--- config.mk ---
export PLATFORM = asap7
export DESIGN_NAME = cordic_arbiter
export DESIGN_NICKNAME = d
export VERILOG_FILES = /design/src/rtl/cordic_arbiter.sv
export SDC_FILE = /design/constraint.sdc
export NUM_CORES = 1
export LEC_CHECK = 0
export BUFFER_PORTS_ARGS = -buffer_cell BUFx2_ASAP7_75t_R
export CAP_MARGIN = 40
export CORE_MARGIN = 1
export CORE_UTILIZATION = 45
export CORNER = TC
export DETAILED_ROUTE_END_ITERATION = 7
export GPL_TIMING_DRIVEN = 0
export PLACE_DENSITY = 0.76
export REMOVE_ABC_BUFFERS = 1
export SLEW_MARGIN = 25
export SYNTH_ARGS = -nofsm -noshare
export SYNTH_HDL_FRONTEND = slang
export SYNTH_SLANG_ARGS = --single-unit
--- constraint.sdc ---
# times in ps, capacitances in fF
create_clock -name clk -period 240 [get_ports clk]
set_input_delay 0 -clock clk [delete_from_list [all_inputs] [get_ports clk]]
set_output_delay 0 -clock clk [all_outputs]
set_load 1 [all_outputs]
--- src/rtl/cordic_arbiter.sv ---
// Round-robin arbiter sharing one fixed-latency cordic core between two job requesters.
// Define CORDIC_ARB_FIXED_PRIO_EN to make requester 0 always win simultaneous requests.
module cordic_arbiter #(
  parameter int WIDTH   = 16,
  parameter int LATENCY = 16
) (
  input  logic             clk,
  input  logic             reset,
  input  logic             req0_valid,
  output logic             req0_ready,
  input  logic             req0_mode,
  input  logic [WIDTH-1:0] req0_x,
  input  logic [WIDTH-1:0] req0_y,
  input  logic [WIDTH-1:0] req0_z,
  input  logic             req1_valid,
  output logic             req1_ready,
  input  logic             req1_mode,
  input  logic [WIDTH-1:0] req1_x,
  input  logic [WIDTH-1:0] req1_y,
  input  logic [WIDTH-1:0] req1_z,
  output logic             resp0_valid,
  input  logic             resp0_ready,
  output logic             resp1_valid,
  input  logic             resp1_ready,
  output logic [WIDTH-1:0] resp_res1,
  output logic [WIDTH-1:0] resp_res2,
  output logic             cor_mode,
  output logic [WIDTH-1:0] cor_x,
  output logic [WIDTH-1:0] cor_y,
  output logic [WIDTH-1:0] cor_z,
  input  logic [WIDTH-1:0] cor_res1,
  input  logic [WIDTH-1:0] cor_res2,
  output logic             busy
);

  typedef enum logic [1:0] {IDLE, WAIT, RESP} state_t;

  localparam logic [7:0] CNT_INIT = 8'(LATENCY - 1);

  state_t           state, state_next;
  logic             rr_ptr, rr_ptr_next;
  logic             owner, owner_next;
  logic [7:0]       count, count_next;
  logic             cor_mode_next;
  logic [WIDTH-1:0] cor_x_next, cor_y_next, cor_z_next;
  logic [WIDTH-1:0] res1_next, res2_next;
  logic             resp0_valid_next, resp1_valid_next;
  logic             grant_valid, grant_sel;

  always_comb begin
    grant_valid = req0_valid | req1_valid;
`ifdef CORDIC_ARB_FIXED_PRIO_EN
    grant_sel = ~req0_valid;
`else
    if (req0_valid && req1_valid) grant_sel = rr_ptr;
    else                          grant_sel = req1_valid;
`endif
  end

  assign req0_ready = (state == IDLE) & grant_valid & ~grant_sel;
  assign req1_ready = (state == IDLE) & grant_valid &  grant_sel;
  assign busy       = (state != IDLE);

  always_ff @(posedge clk or posedge reset) begin
    if (reset) begin
      state       <= IDLE;
      rr_ptr      <= 1'b0;
      owner       <= 1'b0;
      count       <= '0;
      cor_mode    <= 1'b0;
      cor_x       <= '0;
      cor_y       <= '0;
      cor_z       <= '0;
      resp_res1   <= '0;
      resp_res2   <= '0;
      resp0_valid <= 1'b0;
      resp1_valid <= 1'b0;
    end else begin
      state       <= state_next;
      rr_ptr      <= rr_ptr_next;
      owner       <= owner_next;
      count       <= count_next;
      cor_mode    <= cor_mode_next;
      cor_x       <= cor_x_next;
      cor_y       <= cor_y_next;
      cor_z       <= cor_z_next;
      resp_res1   <= res1_next;
      resp_res2   <= res2_next;
      resp0_valid <= resp0_valid_next;
      resp1_valid <= resp1_valid_next;
    end
  end

  always_comb begin
    state_next       = state;
    rr_ptr_next      = rr_ptr;
    owner_next       = owner;
    count_next       = count;
    cor_mode_next    = cor_mode;
    cor_x_next       = cor_x;
    cor_y_next       = cor_y;
    cor_z_next       = cor_z;
    res1_next        = resp_res1;
    res2_next        = resp_res2;
    resp0_valid_next = resp0_valid;
    resp1_valid_next = resp1_valid;
    case (state)
      IDLE: begin
        if (grant_valid) begin
          state_next = WAIT;
          owner_next = grant_sel;
          count_next = CNT_INIT;
          if (grant_sel) begin
            cor_mode_next = req1_mode;
            cor_x_next    = req1_x;
            cor_y_next    = req1_y;
            cor_z_next    = req1_z;
          end else begin
            cor_mode_next = req0_mode;
            cor_x_next    = req0_x;
            cor_y_next    = req0_y;
            cor_z_next    = req0_z;
          end
        end
      end
      WAIT: begin
        // Operands stay frozen; results are taken exactly LATENCY edges after launch.
        if (count != 8'd0) begin
          count_next = count - 8'd1;
        end else begin
          res1_next  = cor_res1;
          res2_next  = cor_res2;
          state_next = RESP;
          if (owner) resp1_valid_next = 1'b1;
          else       resp0_valid_next = 1'b1;
        end
      end
      RESP: begin
        if (owner ? resp1_ready : resp0_ready) begin
          resp0_valid_next = 1'b0;
          resp1_valid_next = 1'b0;
          state_next       = IDLE;
`ifndef CORDIC_ARB_FIXED_PRIO_EN
          rr_ptr_next      = ~owner;
`endif
        end
      end
      default: state_next = IDLE;
    endcase
  end

endmodule

# Yosys cells after proc, flatten, opt, wreduce, memory -nomap -nowiden
# Cells that the tools add are included.
# classes
n_mul,0
addsub,1
n_mux,20
eq_ne,8
n_shift,0
n_lt_le_gt_ge,0
n_div,0
n_bitwise,7
reduce_logical,13
# ops
cell,n
$mux 16,3
$mux 8,2
$pmux 8 s2,1
$ne 2x2->1 const B,6
$mux 1,8
$reduce_and 4->1,2
$reduce_bool 8->1,1
$sub 8x1->8 const B,1
$mux 2,3
$pmux 2 s3,1
$reduce_and 2->1,3
$reduce_and 3->1,2
$reduce_bool 2->1,3
$pmux 1 s2,2
$and 1x1->1,3
$not 1->1,3
$eq 2x1->1 const B,1
$eq 2x2->1 const B,1
$logic_not 2->1,1
$logic_and 1x1->1,1
$or 1x1->1,1
# word_totals
latchBits,0
memories,0
elab_cells,61
ff_bits,95
ram_bits,0
rom_bits,0

# Longest topological paths before layout
# Gate-level depths: netlist (run 1).
# logic_depth
word_depth,4
ltp_mapped,6
ltp_nobuf,5

# Worst setup path before layout (run 1)
# No wires, ideal clock.
# synth_path
path_kind,flip-flop to flip-flop
startpoint,register count[4]
endpoint,register resp_res2[0]
stages_incl_launch_ff,7
t_arrival_ps,233.5
n_path_buf,2
setup_slack_ps,-12.3
required_ps,221.2
cell_sequence,DFFASRHQNx1 -> BUFx6f -> AND5x2 -> AND4x2 -> BUFx6f -> OR2x2 -> OA21x2
# synth_between
elab_chain_cells,3
# synth_rtl
item,line,text
from (decl),43,"logic [7:0] count, count_next;"
from (signal assigned),82,count <= count_next;
$reduce_bool 8->1,128,if (count != 8'd0) begin
$not 1->1 (no line),--,
$reduce_and 2->1 (no line),--,
to (signal assigned),88,resp_res2 <= res2_next;
to (decl),26,"output logic [WIDTH-1:0] resp_res2,"
# No other way between the ends.
# A chain may end at the register's enable or synchronous reset.

# Final worst setup path (run 1)
# layout_path
startpoint,register count[4]
endpoint,register resp_res1[13]
# layout_between
elab_chain_cells,3
# layout_rtl
item,line,text
$reduce_bool 8->1,128,
$not 1->1 (no line),--,
$reduce_and 2->1 (no line),--,
to (signal assigned),87,resp_res1 <= res1_next;
to (decl),25,"output logic [WIDTH-1:0] resp_res1,"
# No other way between the ends.

==> results of run 1 <==
-- critical path, delay by kind of cell, from the launching register on --
family                 cells  cell delay (ps)
AOI/OAI and AO/OA          1               22
buffers and inverters      1               28
DFF                        1               70
and+or+nand+nor            3              119
-- cells in the mapped netlist (4+ instances only) --
cell,number,area share [%]
AO222x2,20,4.8
AO21x1,6,0.73
BUFx6f,4,0.81
OR3x1,5,0.61
NAND2x1,32,3.9
DFFASRHQNx1,95,50
OA21x2,34,4.8
OR2x2,28,3.4
AND2x2,66,8.0
AOI21x1,6,0.97
OR2x4,5,0.81
AND3x1,4,0.48
BUFx2,18,1.8
INVx1,96,5.8
OA31x2,29,8.8
-- area by class of cell --
| class | instances | area [um2] | area share, % |
|---|---|---|---|
| clock buffers | 15 | 1.823 | 1.406 |
| clock inverters | 1 | 0.08748 | 0.06748 |
| inverters | 97 | 4.359 | 3.363 |
| multi-input cells | 261 | 31.51 | 24.31 |
| flip-flops and latches | 95 | 36.01 | 27.78 |
| well taps | 92 | 2.683 | 2.070 |
| tie cells | 95 | 4.155 | 3.205 |
| repair buffers | 626 | 49.00 | 37.80 |
-- kinds of logic (layout without fill, tap and decap cells) --
family                 Yosys count  count (layout)
and+or+nand+nor                152             157
buffers and inverters          123             739
AOI/OAI and AO/OA              103             104
DFF                             95              95
other                            1              95
-- layer usage --
metal / global-route usage, % / wire, um
M2: 23.15 / 722
M5: 4.112 / 131
M7: 0 / 1
M4: 5.695 / 395
M3: 26.15 / 1410
M6: 0 / 2
-- worst min path at each step --
stage | endpoint | from | slack (ps) | cells past startpoint
floorplan | resp_res1[0] | cor_res1[0] | 11 | 1
global placement | resp_res1[9] | cor_res1[9] | 27 | 2
detailed placement | resp_res1[5] | reset | 17 | 2
CTS | cor_x[5] | req0_x[5] | -42 | 2
global route | resp_res1[9] | cor_res1[9] | 1 | 5
finish | resp_res1[9] | cor_res1[9] | 4 | 5
-- layout by cell type (no fill, tap or decap), drive strengths merged, types with 6 or more instances in the layout --
cell       netlist  layout
TIEHI            1      95
DFFASRHQN       95      95
AND2            66      68
OA21            34      34
AO21             6       7
BUF             26     641
AO222           20      20
AOI21            6       6
NAND2           32      32
INV             97      98
OA31            29      29
OR2             33      34
AND4             5       7
-- where the power goes --
group / leakage (nW) / internal [mW] / switching, mW
clock: 2.40 / 0.140 / 0.152
sequential: 16.9 / 0.794 / 0.124
combinational: 84.6 / 0.940 / 0.662
-- flip-flops by register name, summed over array words and instances (netlist names) --
| register | cells |
|---|---|
| cor_mode | 1 |
| cor_x | 16 |
| cor_y | 16 |
| cor_z | 16 |
| count | 8 |
| owner | 1 |
| resp0_valid | 1 |
| resp1_valid | 1 |
| resp_res1 | 16 |
| resp_res2 | 16 |
| rr_ptr | 1 |
| state | 2 |
-- per-stage QoR --
stage	instances	power, mW	hold WS (ps)	setup TNS (ps)	utilization [%]
floorplan	542	1.761	10.67	-11556	-
global placement	855	2.110	27.21	-22243	59.14
detailed placement	866	2.146	16.94	-5266	60.41
CTS	1105	2.623	-41.99	-285.6	73.45
global route	1282	2.888	1.470	-487.3	82.60
finish	1282	2.813	3.845	-387.3	82.60
-- timing repair --
action	in CTS	in global routing
gates cloned	8	3
setup buffers	29	17
endpoints found under the hold margin	183	81
setup endpoints to repair	90	72
gates resized for setup	34	20
pin swaps	6	14
hold buffers	186	159
==> flow_summary.toml, run 1 <==
[synth]
synth_compound_area_share_pct = 21.58
synth-adder-area-share_pct = 0
yosysWarnings = 1
syn-instance-count = 474
async_reset_ff_share_pct = 100.0
syn_area_per_cell_um2 = 0.1524
synth_comb_area_leader = "compound AO/OA/AOI/OAI gates"
synth_xor_area_share_pct = 0
synth_seq_cells = 95
syn_area_um2 = 72.22
synth-simple-area-share_pct = 19.40
yosysSeqAreaShare_pct = 49.87
synth_cell_type_count = 30
synthFlopType = "DFFASRHQNx1"

[status]
violations = "setup timing"
outcome = "finished, violations left"

[detailed_routing]
ant_nets = 0
vias = 7885
first_pass_iters = 4
routed_wl_um = 2663
drc = 0
first_iter_violations = 181
avgViaCountPerCell = 6.151
avgRoutedWirePerCell_um = 2.077

[critical_path]
worstSetupEndpoint = "resp_res1[13]"
crit_required_ps = 288
reg2reg_slack_ps = -18
cp_slowest_cell = "DFFASRHQNx1"
start_kind = "flip-flop"
cp_max_fo = 5
r2r-start = "count[4]"
arrival_ps = 306
reg2regPathDepth = 5
r2r-end = "resp_res1[13]"
crit_path_max_incr_delay_ps = 70
cp-startpoint = "count[4]"
end_kind = "flip-flop"
crit_type = "flip-flop to flip-flop"
crit_chain = "AND5x2 > AND4x2 > BUFx6f > OR2x6 > OA21x2"

[place]
dp_hpwl_um = 1275
postPlaceCellArea_um2 = 94.81
gp_congestion = 0.5536
port_buffers = 221
pre_cts_ws_ps = -80.44

[sta]
finalCriticalPeriod_ps = 258.1
relSlewSlack_pct = 64.39
setup_violations = 38
hold_violations = 0
worst_slew_pin_slew_ps = 114.0
fin_crit_sh_pct = 107.5
rsz0062_at_grt = "true"
fin_ws_ps = -18.07
finClkSkew_ps = 3.978
drv_slew = 0
clock.fmax_ghz = 3.875

[die]
die_height_um = 14.67
ios = 222
die-area_um2 = 215.1
core_um2 = 156.9
start_util_pct = 46.01
rows = 46
fp.dieW_um = 14.67

[clock_network]
cts_tree = "done"
cts_root_buffer = "BUFx4"
numCtsBuffers = 9
clk_latency_ps = 64
cts_buffer_depth = 2
clkSinkCount = 95
clkTransAtPathRegs_ps = 28
h-tree-depth = 3

[grt]
grt_pass1_wl_um = 3291
globalRouteTotalUtil_pct = 12.11
gr-total-overflow = 0
grt_pass1_vias = 6854
grt_max_degree = 37

[layout]
nets = 1321
fill_cells = 514
final_cell_area_um2 = 129.6
drive_gt1_share_pct = 71.09
antennaDiodeCount = 0
area_growth_pct = 79.51

[power]
powerDensity_nw_per_um2 = 21700
p_leak_nw = 103.9
vdd_drop_max_mv = 6.922

[hold_path]
hold_path_class = "input port to flip-flop"

[run]
drv_cap = 0
Power figures use the tool's default switching activity.
==> inputs of run 2 (changes only) <==
--- a/config.mk
+++ b/config.mk
@@ -14,6 +14,7 @@
 export GPL_TIMING_DRIVEN = 0
 export PLACE_DENSITY = 0.76
 export REMOVE_ABC_BUFFERS = 1
+export SKIP_CTS_REPAIR_TIMING = 1
 export SLEW_MARGIN = 25
 export SYNTH_ARGS = -nofsm -noshare
 export SYNTH_HDL_FRONTEND = slang
==> flow_summary.toml, run 2 (synthesized netlist as in run 1, its figures left out) <==
[die]
die_height_um = 14.67
core_um2 = 156.9
die-area_um2 = 215.1
start_util_pct = 46.01
fp.dieW_um = 14.67
ios = 222
rows = 46

[sta]
fin_crit_sh_pct = 111.3
relSlewSlack_pct = 65.41
clock.fmax_ghz = 3.744
setup_violations = 93
fin_setup_tns_ps = -1547
finalCriticalPeriod_ps = 267.1
worst_slew_pin_slew_ps = 110.7
fin_ws_ps = -27.09
rsz0062_at_grt = "true"
finClkSkew_ps = 4.585
holdWs_ps = -38.99
hold_violations = 81
drv_slew = 0

[place]
gp_congestion = 0.5536
postPlaceCellArea_um2 = 94.81
port_buffers = 221
dp_hpwl_um = 1275

[grt]
grt_pass1_wl_um = 2531
gr-total-overflow = 0
globalRouteTotalUtil_pct = 9.207
grt_max_degree = 37
grt_pass1_vias = 5358

[critical_path]
crit_required_ps = 290
start_kind = "flip-flop"
crit_chain = "AND2x4 > OAI21x1 > BUFx6f > BUFx6f > BUFx12f > NAND2x2 > OA31x2"
cp_max_fo = 8
end_kind = "flip-flop"
arrival_ps = 317
crit_top_cell = "BUFx6f"
cp_slowest_cell = "DFFASRHQNx1"
crit_type = "flip-flop to flip-flop"
crit_path_max_incr_delay_ps = 88

[detailed_routing]
drc = 0
vias = 7032
first_iter_violations = 141
ant_nets = 0
first_pass_iters = 3
avgRoutedWirePerCell_um = 1.973
routed_wl_um = 2239
avgViaCountPerCell = 6.196

[layout]
fill_cells = 622
final_cell_area_um2 = 120.0
nets = 1174
multi_input_area_um2 = 32.22
final_common_cell = "BUFx2"
area_growth_pct = 66.16
drive_gt1_share_pct = 68.36
antennaDiodeCount = 0
regArea_um2 = 36.01
mostFrequentLayoutCells = "BUFx2, DFFASRHQNx1, TIEHIx1, INVx1, AND2x2"

[power]
vdd_drop_max_mv = 5.958
p_leak_nw = 96.49
power_mw = 2.775
powerDensity_nw_per_um2 = 23120

[clock_network]
clkTransAtPathRegs_ps = 26
h-tree-depth = 3
numCtsBuffers = 9
cts_buffer_depth = 2
cts_tree = "done"
clk_latency_ps = 65
clkSinkCount = 95
cts_root_buffer = "BUFx4"

[run]
drv_cap = 0

[hold_path]
hold_path_class = "input port to flip-flop"

[status]
violations = "hold timing, setup timing"
outcome = "finished, violations left"
-- run 2: worst max-delay path, delay by kind of cell (launching register included) --
kind / cells / cell delay (ps)
DFF: 1 / 88
buffers and inverters: 3 / 69
AOI/OAI and AO/OA: 2 / 49
and+or+nand+nor: 2 / 43
-- run 2: worst paths after layout --
kind / startpoint / endpoint / slack [ps] / cells past startpoint
worst max-delay path: state[1] / cor_y[3] / -27 / 7
worst min-delay path: req0_y[12] / cor_y[12] / -39 / 2
worst max register to register: state[1] / cor_y[3] / -27 / 7
worst min register to register: resp1_valid / resp1_valid / 67 / 3
max in group asynchronous: reset / cor_x[3] / 176 / 6
min in group asynchronous: reset / resp_res2[14] / 4 / 6
-- run 2: power by group --
part           switching (mW)  leakage (nW)  total (mW)  internal (mW)
clock                   0.150          2.40       0.290          0.140
combinational           0.624          77.2        1.55          0.929
sequential              0.137          16.9       0.931          0.794
total                   0.911          96.5        2.77           1.86
-- run 2: layout make-up --
class / count / area share, %
tap: 92 / 2.236
tie: 95 / 3.463
clock buffer: 15 / 1.519
clock inverter: 1 / 0.07290
inverter: 97 / 3.609
sequential: 95 / 30.01
multi-input combinational: 261 / 26.85
timing repair buffer: 479 / 32.24
-- run 2: metal layers --
metal	vias up	part of all wire (%)	track usage (%)	wire (um)
M1	2569	-	-	-
M2	3708	30	19.49	672
M3	634	50	16.66	1110
M4	121	15	5.397	341
M5	0	5.1	4.247	115
M6	0	0	0	0
M7	-	0	0	0
-- run 2: through the flow --
stage          std cells  setup slack, ps  utilization, %  hold slack [ps]
4_1_cts              882           -118.4           61.63           -59.04
5_1_grt             1135           -31.83           76.46           -44.37
3_3_place_gp         855           -241.9           59.14            27.21
2_1_floorplan        542           -186.5               -            10.67
6_report            1135           -27.09           76.46           -38.99
3_5_place_dp         866           -80.44           60.41            16.94
==> inputs of run 3 (changes only) <==
--- a/config.mk
+++ b/config.mk
@@ -15,6 +15,7 @@
 export PLACE_DENSITY = 0.76
 export REMOVE_ABC_BUFFERS = 1
 export SKIP_CTS_REPAIR_TIMING = 1
+export SKIP_LAST_GASP = 1
 export SLEW_MARGIN = 25
 export SYNTH_ARGS = -nofsm -noshare
 export SYNTH_HDL_FRONTEND = slang
==> flow_summary.toml, run 3 (synthesized netlist as in run 1, its figures left out) <==
[sta]
holdWs_ps = -38.43
fin_setup_tns_ps = -1481
rsz0062_at_grt = "true"
clock.fmax_ghz = 3.760
fin_crit_sh_pct = 110.8
finClkSkew_ps = 4.227
fin_ws_ps = -25.98
drv_slew = 0
worst_slew_pin_slew_ps = 112.2
hold_violations = 81
finalCriticalPeriod_ps = 266.0
relSlewSlack_pct = 64.94
setup_violations = 90

[detailed_routing]
avgRoutedWirePerCell_um = 1.947
avgViaCountPerCell = 6.178
dr.max_layer_used = "M5"
first_pass_iters = 4
ant_nets = 0
vias = 7012
dr_wl_m4_um = 332
route.m3.wl_um = 1085
first_iter_violations = 80
drc = 0
routed_wl_um = 2210
wl_m2_um = 674

[grt]
gr-total-overflow = 0
grt_pass1_vias = 5358
grt_max_degree = 37
grt_pass1_wl_um = 2531
globalRouteTotalUtil_pct = 9.207

[status]
outcome = "finished, violations left"
violations = "hold timing, setup timing"

[die]
die-area_um2 = 215.1
ios = 222
start_util_pct = 46.01
core_um2 = 156.9
die_height_um = 14.67
rows = 46
fp.dieW_um = 14.67

[hold_path]
hold_path_class = "input port to flip-flop"

[layout]
final_common_cell = "BUFx2"
fill_cells = 635
antennaDiodeCount = 0
drive_gt1_share_pct = 68.36
area_growth_pct = 65.68
final_cell_area_um2 = 119.6
regArea_um2 = 36.01
multi_input_area_um2 = 31.93
mostFrequentLayoutCells = "BUFx2, DFFASRHQNx1, TIEHIx1, INVx1, AND2x2"
nets = 1174

[place]
port_buffers = 221
postPlaceCellArea_um2 = 94.81
dp_hpwl_um = 1275
gp_congestion = 0.5536

[critical_path]
cp_max_fo = 8
crit_required_ps = 290
crit_type = "flip-flop to flip-flop"
arrival_ps = 316
start_kind = "flip-flop"
end_kind = "flip-flop"

[power]
vdd_drop_max_mv = 5.927
p_leak_nw = 95.87
power_mw = 2.759
powerDensity_nw_per_um2 = 23060

[clock_network]
cts_buffer_depth = 2
clk_latency_ps = 65
clkSinkCount = 95
clkTransAtPathRegs_ps = 25
numCtsBuffers = 9
cts_tree = "done"
h-tree-depth = 3
cts_root_buffer = "BUFx4"

[run]
drv_cap = 0
## run 3: critical path, cell delays in order, from the launching register on
cell and delay, ps:
DFFASRHQNx1 87, AND2x4 33, OAI21x1 19, BUFx6f 27, BUFx6f 21, BUFx12f 20
NAND2x2 10, OA31x2 30
## run 3: report_power, final
part / internal [mW] / leakage, nW / switching (mW) / total (mW)
sequential: 0.794 / 16.9 / 0.137 / 0.931
combinational: 0.919 / 76.6 / 0.619 / 1.54
clock: 0.140 / 2.40 / 0.149 / 0.289
total: 1.85 / 95.9 / 0.905 / 2.76
## run 3: cell type report
| type | instances | area share [%] |
|---|---|---|
| multi-input combinational | 261 | 26.69 |
| clock buffer | 15 | 1.523 |
| inverter | 97 | 3.619 |
| tap | 92 | 2.242 |
| sequential | 95 | 30.10 |
| timing repair buffer | 479 | 32.28 |
| tie | 95 | 3.473 |
| clock inverter | 1 | 0.07312 |
## run 3: worst paths after layout
kind / start / depth (start not counted) / slack (ps) / end
setup / recovery: state[1] / 7 / -26 / cor_y[3]
hold / removal: req0_x[10] / 2 / -38 / cor_x[10]
setup reg to reg: state[1] / 7 / -26 / cor_y[3]
hold reg to reg: resp1_valid / 3 / 68 / resp1_valid
max in group asynchronous: reset / 6 / 174 / cor_x[3]
min in group asynchronous: reset / 6 / 5 / resp_res2[14]
## run 3: per-layer routing
layer	track usage, %	up-vias
M1	-	2569
M2	19.49	3694
M3	16.66	629
M4	5.397	120
M5	4.247	0
M6	0	0
M7	0	-
## run 3: through the flow
stage	hold slack [ps]	cells	setup WS, ps	utilization (%)
3_5_place_dp	16.94	866	-80.44	60.41
6_report	-38.43	1135	-25.98	76.24
5_1_grt	-44.37	1135	-31.83	76.24
2_1_floorplan	10.67	542	-186.5	-
3_3_place_gp	27.21	855	-241.9	59.14
4_1_cts	-59.04	882	-118.4	61.63
